**src/rtl/adc_spi_mux_controller.sv**
```systemverilog
// Multi-channel SPI ADC controller: trigger + channel in, framed SPI transfer, tagged sample out.
// Optional auto-trigger with round-robin channel selection when ADC_AUTO_TRIG_EN is defined.
module adc_spi_mux_controller #(
    parameter int unsigned DATA_W      = 12,
    parameter int unsigned FRAME_W     = 16,
    parameter int unsigned CH_NUM      = 8,
    parameter int unsigned CH_W        = 3,
    parameter int unsigned ADDR_POS    = 2,
    parameter int unsigned CLK_DIV     = 2,
    parameter int unsigned CS_SETUP    = 2,
    parameter int unsigned CS_GAP      = 2,
    parameter int unsigned AUTO_PERIOD = 100
) (
    input  logic              clk,
    input  logic              rstn,
    input  logic              adc_trig,
    input  logic [CH_W-1:0]   adc_ch,
`ifdef ADC_AUTO_TRIG_EN
    input  logic              adc_auto,
`endif
    output logic              adc_busy,
    output logic              adc_dval,
    output logic [DATA_W-1:0] adc_data,
    output logic [CH_W-1:0]   adc_data_ch,
    output logic              adc_err,
    output logic              adc_csn,
    output logic              adc_sclk,
    output logic              adc_sdi,
    input  logic              adc_sdo
);

    localparam int unsigned CNT_MAX0 = (CS_SETUP > 2 * CLK_DIV) ? CS_SETUP : 2 * CLK_DIV;
    localparam int unsigned CNT_MAX  = (CS_GAP > CNT_MAX0) ? CS_GAP : CNT_MAX0;
    localparam int unsigned CNT_W    = $clog2(CNT_MAX);
    localparam int unsigned BIT_W    = (FRAME_W > 1) ? $clog2(FRAME_W) : 1;

    if (DATA_W < 1 || FRAME_W < DATA_W || CH_NUM < 1 || CH_NUM > (1 << CH_W) ||
        ADDR_POS + CH_W > FRAME_W || CLK_DIV < 1 || CS_SETUP < 1 || CS_GAP < 1 ||
        AUTO_PERIOD < 1) begin : g_param_err
        $error("adc_spi_mux_controller: illegal parameter combination");
    end

    typedef enum logic [1:0] {StIdle, StSetup, StShift, StGap} state_e;

    state_e              state_q, state_d;
    logic [CNT_W-1:0]    cnt_q, cnt_d;
    logic [BIT_W-1:0]    bit_q, bit_d;
    logic [CH_W-1:0]     ch_q, ch_d;
    logic [DATA_W-1:0]   shreg_q, shreg_d;
    logic [DATA_W-1:0]   data_q, data_d;
    logic [CH_W-1:0]     data_ch_q, data_ch_d;
    logic                csn_q, csn_d;
    logic                sclk_q, sclk_d;
    logic                sdi_q, sdi_d;
    logic                dval_q, dval_d;
    logic                err_q, err_d;
    logic                trig_eff;
    logic [CH_W-1:0]     ch_eff;
    logic                ch_ok;

    // Channel address occupies frame bits ADDR_POS..ADDR_POS+CH_W-1, MSB first; all else is 0.
    function automatic logic frame_bit(input logic [BIT_W-1:0] idx, input logic [CH_W-1:0] ch);
        logic b;
        b = 1'b0;
        for (int k = 0; k < int'(CH_W); k++) begin
            if (32'(idx) == ADDR_POS + 32'(k)) b = ch[CH_W-1-k];
        end
        return b;
    endfunction

`ifdef ADC_AUTO_TRIG_EN
    localparam int unsigned AP_W = (AUTO_PERIOD > 1) ? $clog2(AUTO_PERIOD) : 1;

    logic [AP_W-1:0] auto_cnt_q, auto_cnt_d;
    logic [CH_W-1:0] rr_q, rr_d;

    // Counters are held at zero while auto mode is off, so a rising adc_auto restarts both.
    assign trig_eff = adc_auto ? (auto_cnt_q == '0) : adc_trig;
    assign ch_eff   = adc_auto ? rr_q : adc_ch;

    always_comb begin
        auto_cnt_d = '0;
        rr_d       = '0;
        if (adc_auto) begin
            auto_cnt_d = (auto_cnt_q == AP_W'(AUTO_PERIOD - 1)) ? '0 : auto_cnt_q + 1'b1;
            rr_d       = rr_q;
            if (trig_eff && state_q == StIdle) begin
                rr_d = (rr_q == CH_W'(CH_NUM - 1)) ? '0 : rr_q + 1'b1;
            end
        end
    end

    always_ff @(posedge clk) begin
        if (!rstn) begin
            auto_cnt_q <= '0;
            rr_q       <= '0;
        end else begin
            auto_cnt_q <= auto_cnt_d;
            rr_q       <= rr_d;
        end
    end
`else
    assign trig_eff = adc_trig;
    assign ch_eff   = adc_ch;
`endif

    always_comb begin
        state_d   = state_q;
        cnt_d     = cnt_q;
        bit_d     = bit_q;
        ch_d      = ch_q;
        shreg_d   = shreg_q;
        data_d    = data_q;
        data_ch_d = data_ch_q;
        csn_d     = csn_q;
        sclk_d    = sclk_q;
        sdi_d     = sdi_q;
        dval_d    = 1'b0;
        err_d     = 1'b0;
        ch_ok     = ({1'b0, ch_eff} < (CH_W + 1)'(CH_NUM));

        if (trig_eff && (state_q != StIdle || !ch_ok)) err_d = 1'b1;

        unique case (state_q)
            StIdle: begin
                if (trig_eff && ch_ok) begin
                    state_d = StSetup;
                    ch_d    = ch_eff;
                    cnt_d   = '0;
                    csn_d   = 1'b0;
                end
            end
            StSetup: begin
                if (cnt_q == CNT_W'(CS_SETUP - 1)) begin
                    state_d = StShift;
                    cnt_d   = '0;
                    bit_d   = '0;
                    sclk_d  = 1'b0;
                    sdi_d   = frame_bit('0, ch_q);
                end else begin
                    cnt_d = cnt_q + 1'b1;
                end
            end
            StShift: begin
                cnt_d = cnt_q + 1'b1;
                // End of low half: SCLK rises here, so this is the SDO sample point.
                if (cnt_q == CNT_W'(CLK_DIV - 1)) begin
                    sclk_d = 1'b1;
                    if (32'(bit_q) >= FRAME_W - DATA_W) begin
                        shreg_d = (shreg_q << 1) | DATA_W'(adc_sdo);
                    end
                end
                if (cnt_q == CNT_W'(2 * CLK_DIV - 1)) begin
                    cnt_d = '0;
                    if (bit_q == BIT_W'(FRAME_W - 1)) begin
                        state_d   = StGap;
                        csn_d     = 1'b1;
                        sdi_d     = 1'b0;
                        dval_d    = 1'b1;
                        data_d    = shreg_q;
                        data_ch_d = ch_q;
                    end else begin
                        bit_d  = bit_q + 1'b1;
                        sclk_d = 1'b0;
                        sdi_d  = frame_bit(bit_q + 1'b1, ch_q);
                    end
                end
            end
            StGap: begin
                if (cnt_q == CNT_W'(CS_GAP - 1)) begin
                    state_d = StIdle;
                    cnt_d   = '0;
                end else begin
                    cnt_d = cnt_q + 1'b1;
                end
            end
            default: state_d = StIdle;
        endcase
    end

    always_ff @(posedge clk) begin
        if (!rstn) begin
            state_q   <= StIdle;
            cnt_q     <= '0;
            bit_q     <= '0;
            ch_q      <= '0;
            shreg_q   <= '0;
            data_q    <= '0;
            data_ch_q <= '0;
            csn_q     <= 1'b1;
            sclk_q    <= 1'b1;
            sdi_q     <= 1'b0;
            dval_q    <= 1'b0;
            err_q     <= 1'b0;
        end else begin
            state_q   <= state_d;
            cnt_q     <= cnt_d;
            bit_q     <= bit_d;
            ch_q      <= ch_d;
            shreg_q   <= shreg_d;
            data_q    <= data_d;
            data_ch_q <= data_ch_d;
            csn_q     <= csn_d;
            sclk_q    <= sclk_d;
            sdi_q     <= sdi_d;
            dval_q    <= dval_d;
            err_q     <= err_d;
        end
    end

    assign adc_busy    = (state_q != StIdle);
    assign adc_dval    = dval_q;
    assign adc_data    = data_q;
    assign adc_data_ch = data_ch_q;
    assign adc_err     = err_q;
    assign adc_csn     = csn_q;
    assign adc_sclk    = sclk_q;
    assign adc_sdi     = sdi_q;

endmodule
```
**config.mk**
```make
export PLATFORM = asap7
export DESIGN_NAME = adc_spi_mux_controller
export DESIGN_NICKNAME = d
export VERILOG_FILES = /design/src/rtl/adc_spi_mux_controller.sv
export SDC_FILE = /design/constraint.sdc
export NUM_CORES = 1
export LEC_CHECK = 0
export BUFFER_PORTS_ARGS = -buffer_cell BUFx2_ASAP7_75t_R
export CAP_MARGIN = 15
export CORE_MARGIN = 1
export CORE_UTILIZATION = 60
export CORNER = WC
export CTS_CLUSTER_DIAMETER = 8
export DETAILED_ROUTE_END_ITERATION = 7
export PLACE_DENSITY = 0.9
export REMOVE_ABC_BUFFERS = 1
export SLEW_MARGIN = 25
export SYNTH_ARGS = -nofsm -noshare
export SYNTH_HDL_FRONTEND = slang
export SYNTH_SLANG_ARGS = --single-unit
```
**constraint.sdc**
```tcl
# times in ps, capacitances in fF
create_clock -name clk -period 1120 [get_ports clk]
set_input_delay 224 -clock clk [delete_from_list [all_inputs] [get_ports clk]]
set_output_delay 224 -clock clk [all_outputs]
set_load 0.5 [all_outputs]
```
==> flow_summary.toml, run 1 <==
[logic_synthesis]
synth_flop_cell = "DFFHQNx1"
async_flop_share = 0
netlist_instances = 248
synth.avg_cell_area_um2 = 0.124
netlist_area_um2 = 30.7
yosys.cell_types.count = 25
yosys_warnings = 1
synth-seq-cells = 43
ys_seq_area_frac = 0.408

[global_route]
grt.total_usage = 0.0636
grt_max_degree = 43
grt_pass1_wl_um = 711
gr-total-overflow = 0
first_global_vias = 1668

[clock_tree]
cts_resized = 0
cts.path.max_buffers = 2
clk_pin_slew_worst_paths_ps = 63
clk_latency_ps = 83
numCtsBuffers = 5
root_buffer = "BUFx2"
ctsHtreeMaxLevel = 2
cts-hold-fix-buffers = 0
cts_tree = "done"
postCtsSetupBuffers = 0
clock_sinks = 43

[power_and_ir_drop]
comb_power_share = 0.080
net-switching-power_uw = 14.7
leakagePower_uw = 0.403
p_total_uw = 61.9
peakVddDrop_uv = 487
internal_power_uw = 46.8
p_per_area_mw_per_mm2 = 2030
p_clk_frac = 0.317
pwr-share-seq = 0.603
switching_share = 0.237

[floorplanning]
die_w_um = 9.16
coreArea_um2 = 50.0
dieArea_um2 = 83.9
rows = 26
die_h_um = 9.16
start_util = 0.615
top_level_ports = 28

[layout]
fillers = 277
syn_to_final_growth_pct = -0.900
drive_gt1_frac = 0.378
final-seq-area_um2 = 12.5
n_antenna_cell = 0
nets = 244
multi_input_area_um2 = 11.6

[worst_setup_path]
crit_path_end_kind = "output port"
critPathKind = "flop to output port"
critPathLaunchType = "flop"
worstPathMaxFanout = 11
crit_arrival_ps = 338
crit_required_ps = 896

[timing]
period_minus_slack_ps = 562
period_share = 0.502
maxSlewHeadroom = 0.353
finalHoldViolations = 0
fin_skew_ps = 9.84
slew_violations = 0
grt_setup_unrepaired = "false"
fmax_mhz = 1780
report.final.setup_viol = 0
worst_pin_slew_ps = 207
setup-tns-final_ps = 0

[routing]
dr_wl_m4_um = 28
drtIter0Drc = 71
wl_um = 405
ant_nets = 0
routed_via_density = 5.95
first_pass_iters = 4
dr_wl_m3_um = 190
wl_per_cell_um = 1.40
vias = 1726
drt-m2-wl_um = 168
drc_errors = 0

[status]
status = "finished, final reports clean"

[placed_design]
hpwl_um = 286
gp_congestion = 0.488
io_buffers = 27

[worst_hold_path]
hp-class = "flop to flop"

[flow_run]
maxCapViolations = 0
power by group through the flow:
| stage | sequential [uW] | combinational [uW] | clock [uW] |
|---|---|---|---|
| 6_report | 37.3 | 4.97 | 19.6 |
| 4_1_cts | 37.3 | 4.98 | 19.8 |
| 3_3_place_gp | 38.8 | 4.94 | 0 |
| 2_1_floorplan | 38.7 | 3.60 | 0 |
| 5_1_grt | 37.4 | 5.22 | 20.8 |
| 3_5_place_dp | 38.8 | 4.97 | 0 |
sequential cells by signal, summed over array words and instances (netlist names):
| register | flops |
|---|---|
| adc_sclk | 1 |
| adc_err | 1 |
| bit_q | 4 |
| adc_data | 12 |
| ch_q | 3 |
| state_q | 2 |
| shreg_q | 12 |
| adc_sdi | 1 |
| adc_data_ch | 3 |
| adc_dval | 1 |
| adc_csn | 1 |
| cnt_q | 2 |
final timing paths:
kind | from | to | slack [ps] | depth (start not counted)
setup / recovery | state_q[0]$_SDFFE_PN0P_ | adc_busy | 558 | 2
hold / removal | shreg_q[11]$_SDFFE_PN0P_ | adc_data[11]$_SDFFE_PN0P_ | 106 | 2
setup reg to reg | bit_q[1]$_SDFFE_PN0P_ | adc_csn$_SDFFE_PN1P_ | 634 | 5
hold reg to reg | shreg_q[11]$_SDFFE_PN0P_ | adc_data[11]$_SDFFE_PN0P_ | 106 | 2
through the flow:
| step | util | worst slack [ps] | cells | cell area, um^2 | hold WS (ps) |
|---|---|---|---|---|---|
| 2_1_floorplan | - | 646 | 202 | 26.2 | 100 |
| 3_3_place_gp | 0.594 | 645 | 282 | 29.7 | 105 |
| 3_5_place_dp | 0.594 | 637 | 282 | 29.7 | 105 |
| 4_1_cts | 0.609 | 558 | 290 | 30.5 | 106 |
| 5_1_grt | 0.609 | 543 | 290 | 30.5 | 110 |
| 6_report | 0.609 | 558 | 290 | 30.5 | 106 |
cells in the mapped netlist (all sizes together), types with 2 or more instances:
cell	n	share of area
OR2	5	0.014
AO21	2	0.0057
AOI21	2	0.0076
OR3	6	0.018
BUF	46	0.15
DFFHQN	43	0.41
INV	46	0.067
XNOR2	2	0.010
AND2	5	0.014
NOR2	4	0.011
NAND2	33	0.094
AND3	7	0.020
OAI21	3	0.011
OA211	35	0.13
OA21	3	0.010
critical path, stage by stage, from the launching register on:
cell and delay (ps):
DFFHQNx1 140, NAND2x1 71, BUFx2 45
layout by cell type, fill, tap and decap left out:
cell | synthesis | final
DFFHQNx1 | 43 | 43
OR2x2 | 5 | 5
AOI21x1 | 2 | 2
AOI22x1 | 1 | 1
AND2x2 | 5 | 5
INVx1 | 43 | 43
OA211x2 | 35 | 35
NOR2x1 | 4 | 4
AND3x1 | 7 | 7
BUFx4f | 0 | 1
BUFx10 | 0 | 1
OR3x2 | 1 | 1
OAI21x1 | 3 | 3
OR3x1 | 5 | 5
AND4x1 | 1 | 1
AO32x1 | 1 | 1
NAND2x1 | 33 | 33
AO21x1 | 2 | 2
AO221x1 | 1 | 1
OA21x2 | 3 | 3
AOI211x1 | 1 | 1
XNOR2x2 | 2 | 2
OAI22x1 | 1 | 1
INVx3 | 0 | 1
BUFx2 | 17 | 33
INVx2 | 3 | 3
routing by layer:
metal,vias to the layer above,global-route usage,part of all wire
M7,-,0,0
M6,0,0,0
M5,0,0.0250,0.042
M4,20,0.0254,0.069
M3,71,0.118,0.47
M2,899,0.143,0.41
M1,736,-,-
logic make-up (layout without fill, tap and decap cells):
| group | count (synthesis) | after routing | synth area share |
|---|---|---|---|
| compound gates | 50 | 50 | 0.191 |
| xor+xnor | 2 | 2 | 0.0104 |
| flops | 43 | 43 | 0.408 |
| buf+inv | 92 | 82 | 0.216 |
| simple gates | 61 | 61 | 0.174 |
area by class of cell:
class | count | share of cell area
Clock inverter | 1 | 0.00239
Sequential cell | 43 | 0.411
Timing Repair Buffer | 28 | 0.0670
Tap cell | 52 | 0.0498
Multi-Input combinational cell | 113 | 0.379
Inverter | 46 | 0.0675
Clock buffer | 7 | 0.0225
Power figures use the tool's default switching activity.
==> run 2: changes to the inputs <==
--- a/config.mk
+++ b/config.mk
@@ -5,14 +5,15 @@
 export SDC_FILE = /design/constraint.sdc
 export NUM_CORES = 1
 export LEC_CHECK = 0
+export ABC_AREA = 1
 export BUFFER_PORTS_ARGS = -buffer_cell BUFx2_ASAP7_75t_R
 export CAP_MARGIN = 15
 export CORE_MARGIN = 1
-export CORE_UTILIZATION = 60
+export CORE_UTILIZATION = 58
 export CORNER = WC
 export CTS_CLUSTER_DIAMETER = 8
 export DETAILED_ROUTE_END_ITERATION = 7
-export PLACE_DENSITY = 0.9
+export PLACE_DENSITY = 0.88
 export REMOVE_ABC_BUFFERS = 1
 export SLEW_MARGIN = 25
 export SYNTH_ARGS = -nofsm -noshare
==> constraint.sdc (replaced) <==
# times in ps, capacitances in fF
create_clock -name clk -period 585 [get_ports clk]
set_input_delay 117 -clock clk [delete_from_list [all_inputs] [get_ports clk]]
set_output_delay 117 -clock clk [all_outputs]
set_load 0.5 [all_outputs]
==> run 2 against run 1 <==
Effect of this change:
- combinational power is 130% higher
- register-to-register slack worse by 520 ps
- critical path depth is 4 higher
- largest power group unchanged
- total power is 110% higher
- sequential share of layout area is 5.2 points lower
- critical endpoint is now adc_data[2]$_SDFFE_PN0P_
- via count is 14% higher
- final area is 14% higher
- highest routed layer unchanged
- worst setup slack worse by 440 ps
==> flow_summary.toml, run 2 <==
[placed_design]
dp_cells = 313
io_buffers = 27
gp_congestion = 0.489
hpwl_um = 334
dpl-instance-area_um2 = 33.8

[worst_setup_path]
crit_path_end_kind = "flop"
crit_chain = "INVx4 -> NAND2x2 -> NOR2x2 -> NAND2x2 -> OAI21x1 -> AOI21x1"
crit_required_ps = 641
max_stage_delay_ps = 134
worstPathMaxFanout = 29
crit_arrival_ps = 526
critical_path_buf_inv_count = 1
critPathSlowestCell = "DFFHQNx1"
critPathKind = "flop to flop"
critical_path.top_delay_family = "simple AND/OR/NAND/NOR gates"
crit_top_cell = "NAND2x2"
critPathLaunchType = "flop"

[layout]
syn_to_final_growth_pct = 10.9
final_cell_mix = "43 x DFFHQNx1, 41 x INVx1, 35 x BUFx2, 28 x OA21x2, 27 x AOI21x1"
drive_gt1_frac = 0.320
layout_commonest_cell = "DFFHQNx1"
nets = 275
instances_no_fill = 321
fillers = 269
final_area_um2 = 34.9
n_antenna_cell = 0

[global_route]
grt_pass1_wl_um = 786
gr-total-overflow = 0
grt_max_degree = 30
first_global_vias = 1856
grt.total_usage = 0.0687

[routing]
wl_per_cell_um = 1.39
drc_errors = 0
wl_um = 447
vias = 1962
ant_nets = 0
first_pass_iters = 3
routed_via_density = 6.11
drtIter0Drc = 19

[clock_tree]
clk_pin_slew_worst_paths_ps = 61
postCtsSetupBuffers = 0
ctsHtreeMaxLevel = 2
clk_latency_ps = 81
clock_sinks = 43
cts_tree = "done"
root_buffer = "BUFx2"
numCtsBuffers = 5
cts-hold-fix-buffers = 0
cts_resized = 0
cts.path.max_buffers = 2

[timing]
period_share = 0.803
maxSlewHeadroom = 0.278
period_minus_slack_ps = 470
finalHoldViolations = 0
slew_violations = 0
fin_skew_ps = 8.36
report.final.setup_viol = 0
worst_pin_slew_ps = 231
fmax_mhz = 2130
setup-tns-final_ps = 0
grt_setup_unrepaired = "false"
holdWs_ps = 59.0

[power_and_ir_drop]
p_clk_frac = 0.371
pwr-share-seq = 0.542
leakagePower_uw = 0.455
comb_power_share = 0.088
net-switching-power_uw = 30.2
peakVddDrop_uv = 1490
p_per_area_mw_per_mm2 = 3780
internal_power_uw = 101
switching_share = 0.229

[floorplanning]
dieArea_um2 = 87.6
die_w_um = 9.36
coreArea_um2 = 51.2
start_util = 0.614
rows = 26
top_level_ports = 28
die_h_um = 9.36

[flow_run]
maxCapViolations = 0

[worst_hold_path]
hp-class = "input pin to flop"

[logic_synthesis]
netlist_instances = 244
synth_flop_cell = "DFFHQNx1"
netlist_area_um2 = 31.4
yosysMostFrequentCell = "DFFHQNx1"
netlist.top_cell.by_area = "DFFHQNx1"
yosys_warnings = 1
ys_seq_area_frac = 0.399
synth_top_cells_by_area = "DFFHQNx1 40%, AOI21x1 10%, OA21x2 9.1%"
synth_top_area_share = 0.399
synth-seq-cells = 43
yosys.cell_types.count = 25
yosys-top-cells-count = "43 x DFFHQNx1, 42 x INVx1, 28 x OA21x2"
synth.avg_cell_area_um2 = 0.129
async_flop_share = 0

[status]
status = "finished, final reports clean"
==> run 2: cell types whose count changed after synthesis, moves of 5 or more <==
| cell | previous run | this run |
|---|---|---|
| NOR2x1 | 4 | 11 |
| OA211x2 | 35 | 0 |
| AND4x1 | 1 | 12 |
| OA21x2 | 3 | 28 |
| BUFx3 | 15 | 2 |
| OR2x2 | 5 | 0 |
| NOR2x2 | 0 | 5 |
| BUFx6f | 14 | 2 |
| AOI21x1 | 2 | 27 |
| OAI21x1 | 3 | 17 |
| NAND3x1 | 0 | 5 |
| NAND2x1 | 33 | 16 |
| BUFx2 | 17 | 6 |
==> run 2: through the flow <==
step	utilization	power [uW]	worst slack [ps]
final	0.681	132	115
after global routing	0.681	135	96.6
after CTS	0.681	132	122
after detailed placement	0.660	85.8	133
after global placement	0.660	85.8	143
after floorplan	-	82.7	169
==> run 2: path summary, 6_finish.rpt <==
path                            start                  endpoint  slack, ps  cells after the start
max           state_q[1]$_SDFFE_PN0P_  adc_data[2]$_SDFFE_PN0P_        115                      6
min                          adc_trig        adc_err$_SDFF_PN0_         59                      2
max reg2reg   state_q[1]$_SDFFE_PN0P_  adc_data[2]$_SDFFE_PN0P_        115                      6
min reg2reg  adc_data[1]$_SDFFE_PN0P_  adc_data[1]$_SDFFE_PN0P_         77                      1
==> run 2: layer usage <==
layer / vias up / part of all wire / GRT usage / routed length, um
M1: 840 / - / - / -
M2: 1041 / 0.41 / 0.155 / 183
M3: 65 / 0.49 / 0.134 / 221
M4: 16 / 0.074 / 0.0272 / 33
M5: 0 / 0.020 / 0.0186 / 9
M6: 0 / 0 / 0 / 0
M7: - / 0 / 0 / 0
==> run 2: cell type report <==
type / instances / area, um^2 / share of cell area
repair buffers: 29 / 2.11 / 0.0606
inverters: 44 / 2.00 / 0.0573
well taps: 52 / 1.52 / 0.0435
multi-input cells: 145 / 15.6 / 0.448
clock buffers: 8 / 1.08 / 0.0309
flip-flops and latches: 43 / 12.5 / 0.360
==> run 2: cells by family (layout without fill, tap and decap cells) <==
kind of cell	count (synthesis)	after routing	synth area share
buffers and inverters	56	81	0.104
and+or+nand+nor	66	66	0.220
DFF	43	43	0.399
AOI/OAI and AO/OA	79	79	0.277
==> run 2: power groups by stage <==
stage               logic, uW  clock network, uW  registers, uW
global route             12.2               51.2           71.5
floorplan                8.54                  0           74.1
finish                   11.5               48.8           71.3
CTS                      11.6               49.6           71.3
global placement         11.5                  0           74.2
detailed placement       11.5                  0           74.3
==> run 2: worst reg2reg max path, stage delays in order (launching register included) <==
cell,delay (ps)
DFFHQNx1,134
INVx4,31
NAND2x2,44
NOR2x2,46
NAND2x2,108
OAI21x1,56
AOI21x1,26
==> run 3: changes to the inputs <==
--- a/config.mk
+++ b/config.mk
@@ -9,11 +9,11 @@
 export BUFFER_PORTS_ARGS = -buffer_cell BUFx2_ASAP7_75t_R
 export CAP_MARGIN = 15
 export CORE_MARGIN = 1
-export CORE_UTILIZATION = 58
+export CORE_UTILIZATION = 53
 export CORNER = WC
 export CTS_CLUSTER_DIAMETER = 8
 export DETAILED_ROUTE_END_ITERATION = 7
-export PLACE_DENSITY = 0.88
+export PLACE_DENSITY = 0.85
 export REMOVE_ABC_BUFFERS = 1
 export SLEW_MARGIN = 25
 export SYNTH_ARGS = -nofsm -noshare
==> constraint.sdc (replaced) <==
# times in ps, capacitances in fF
create_clock -name clk -period 390 [get_ports clk]
set_input_delay 78 -clock clk [delete_from_list [all_inputs] [get_ports clk]]
set_output_delay 78 -clock clk [all_outputs]
set_load 0.5 [all_outputs]
==> run 3 against run 2 <==
Effect of this change:
- hold slack got worse by 45 ps
- total power rose by 49%
- critical path type unchanged
- wire length rose by 2.9%
==> flow_summary.toml, run 3 (synthesis results as in run 2) <==
[status]
status = "finished, final reports clean"

[timing]
finalHoldViolations = 0
setup_ws_ps = 13.3
period_minus_slack_ps = 377
fin_skew_ps = 9.66
slew_violations = 0
setup-tns-final_ps = 0
worst_pin_slew_ps = 130
report.final.setup_viol = 0
grt_setup_unrepaired = "true"
period_share = 0.966
maxSlewHeadroom = 0.595
fmax_mhz = 2650

[clock_tree]
cts_tree = "done"
clk_pin_slew_worst_paths_ps = 70
ctsHtreeMaxLevel = 2
numCtsBuffers = 5
clk_latency_ps = 85
cts-hold-fix-buffers = 0
root_buffer = "BUFx2"
clock_sinks = 43
cts.path.max_buffers = 2

[worst_setup_path]
critPathKind = "flop to flop"
crit_path_end_kind = "flop"
crit_arrival_ps = 439
critPathLaunchType = "flop"
crit_required_ps = 453
worstPathMaxFanout = 17

[routing]
ant_nets = 0
drtIter0Drc = 19
drc_errors = 0
first_pass_iters = 2
wl_um = 460
vias = 2020
routed_via_density = 5.96
top_layer = "M5"
wl_per_cell_um = 1.36
drt-m2-wl_um = 195
dr_wl_m3_um = 227
dr_wl_m4_um = 22

[placed_design]
hpwl_um = 348
io_buffers = 27
dp_cells = 329
gp_congestion = 0.488
place_ws_ps = 20.4

[global_route]
gr-total-overflow = 0
grt.total_usage = 0.0627
grt_pass1_wl_um = 796
first_global_vias = 1848
grt_max_degree = 28

[floorplanning]
die_h_um = 9.70
die_w_um = 9.70
coreArea_um2 = 58.0
top_level_ports = 28
rows = 28
start_util = 0.542
dieArea_um2 = 94.1

[power_and_ir_drop]
peakVddDrop_uv = 1630
p_per_area_mw_per_mm2 = 5420
leakagePower_uw = 0.485

[layout]
syn_to_final_growth_pct = 15.4
drive_gt1_frac = 0.353
nets = 289
n_antenna_cell = 0
instances_no_fill = 339
final_cell_mix = "43 x DFFHQNx1, 43 x BUFx2, 42 x INVx1, 28 x OA21x2, 27 x AOI21x1"

[flow_run]
maxCapViolations = 0

[worst_hold_path]
hp-class = "input pin to flop"
==> run 3: changes by cell type in the layout (fill, tap and decap cells not counted) <==
cell	change
BUFx2	+8
INVx5	+2
NAND2x1	-1
INVx1	+1
BUFx6f	+4
BUFx3	+1
INVx2	-1
NAND2x2	+1
BUFx10	-1
==> run 3: final cells by class <==
type	instances	area [um^2]
clock buffer	6	0.802
clock inverter	2	0.204
fill	309	21.7
inverter	44	1.98
multi-input combinational	145	15.7
sequential	43	12.5
tap	56	1.63
timing repair buffer	43	3.44
==> run 3: per-layer routing <==
layer,up-vias,GRT usage
M5,0,0.0215
M3,71,0.126
M1,868,-
M2,1063,0.141
M4,18,0.0169
M7,-,0
M6,0,0
==> run 3: what timing repair did <==
action / in CTS / in global routing
setup buffers: 2 / 0
resized for setup: 0 / 1
pin swaps: 0 / 0
gates cloned: 0 / 0
setup endpoints to repair: 1 / 1
==> run 3: per-stage QoR <==
stage | util | cell area (um^2) | hold WS, ps | total power (uW)
2_1_floorplan | - | 30.2 | 75.3 | 124
3_3_place_gp | 0.604 | 35.0 | 77.6 | 129
3_5_place_dp | 0.604 | 35.0 | 78.3 | 130
4_1_cts | 0.625 | 36.2 | 12.5 | 197
5_1_grt | 0.626 | 36.3 | 7.73 | 202
6_report | 0.626 | 36.3 | 14.4 | 197
==> run 3: power breakdown <==
part	internal, uW	leakage, uW	switching [uW]
logic	7.77	0.356	11.6
registers	105	0.111	1.82
clock network	33.5	0.0182	36.9
total	146	0.485	50.3
==> run 3: path summary, 6_finish.rpt <==
| path | startpoint | endpoint | slack, ps | cells past startpoint |
|---|---|---|---|---|
| setup / recovery | state_q[0]$_SDFFE_PN0P_ | adc_data[1]$_SDFFE_PN0P_ | 13 | 7 |
| hold / removal | adc_trig | adc_err$_SDFF_PN0_ | 14 | 2 |
| setup reg to reg | state_q[0]$_SDFFE_PN0P_ | adc_data[1]$_SDFFE_PN0P_ | 13 | 7 |
| hold reg to reg | adc_data[4]$_SDFFE_PN0P_ | adc_data[4]$_SDFFE_PN0P_ | 76 | 1 |
==> run 3: worst max-delay path, cell delays in order, from the launching register on <==
cell,delay [ps]
DFFHQNx1,122
BUFx6f,45
NAND2x2,22
NOR2x2,30
NAND2x2,36
BUFx6f,48
OAI21x1,23
AOI21x1,21
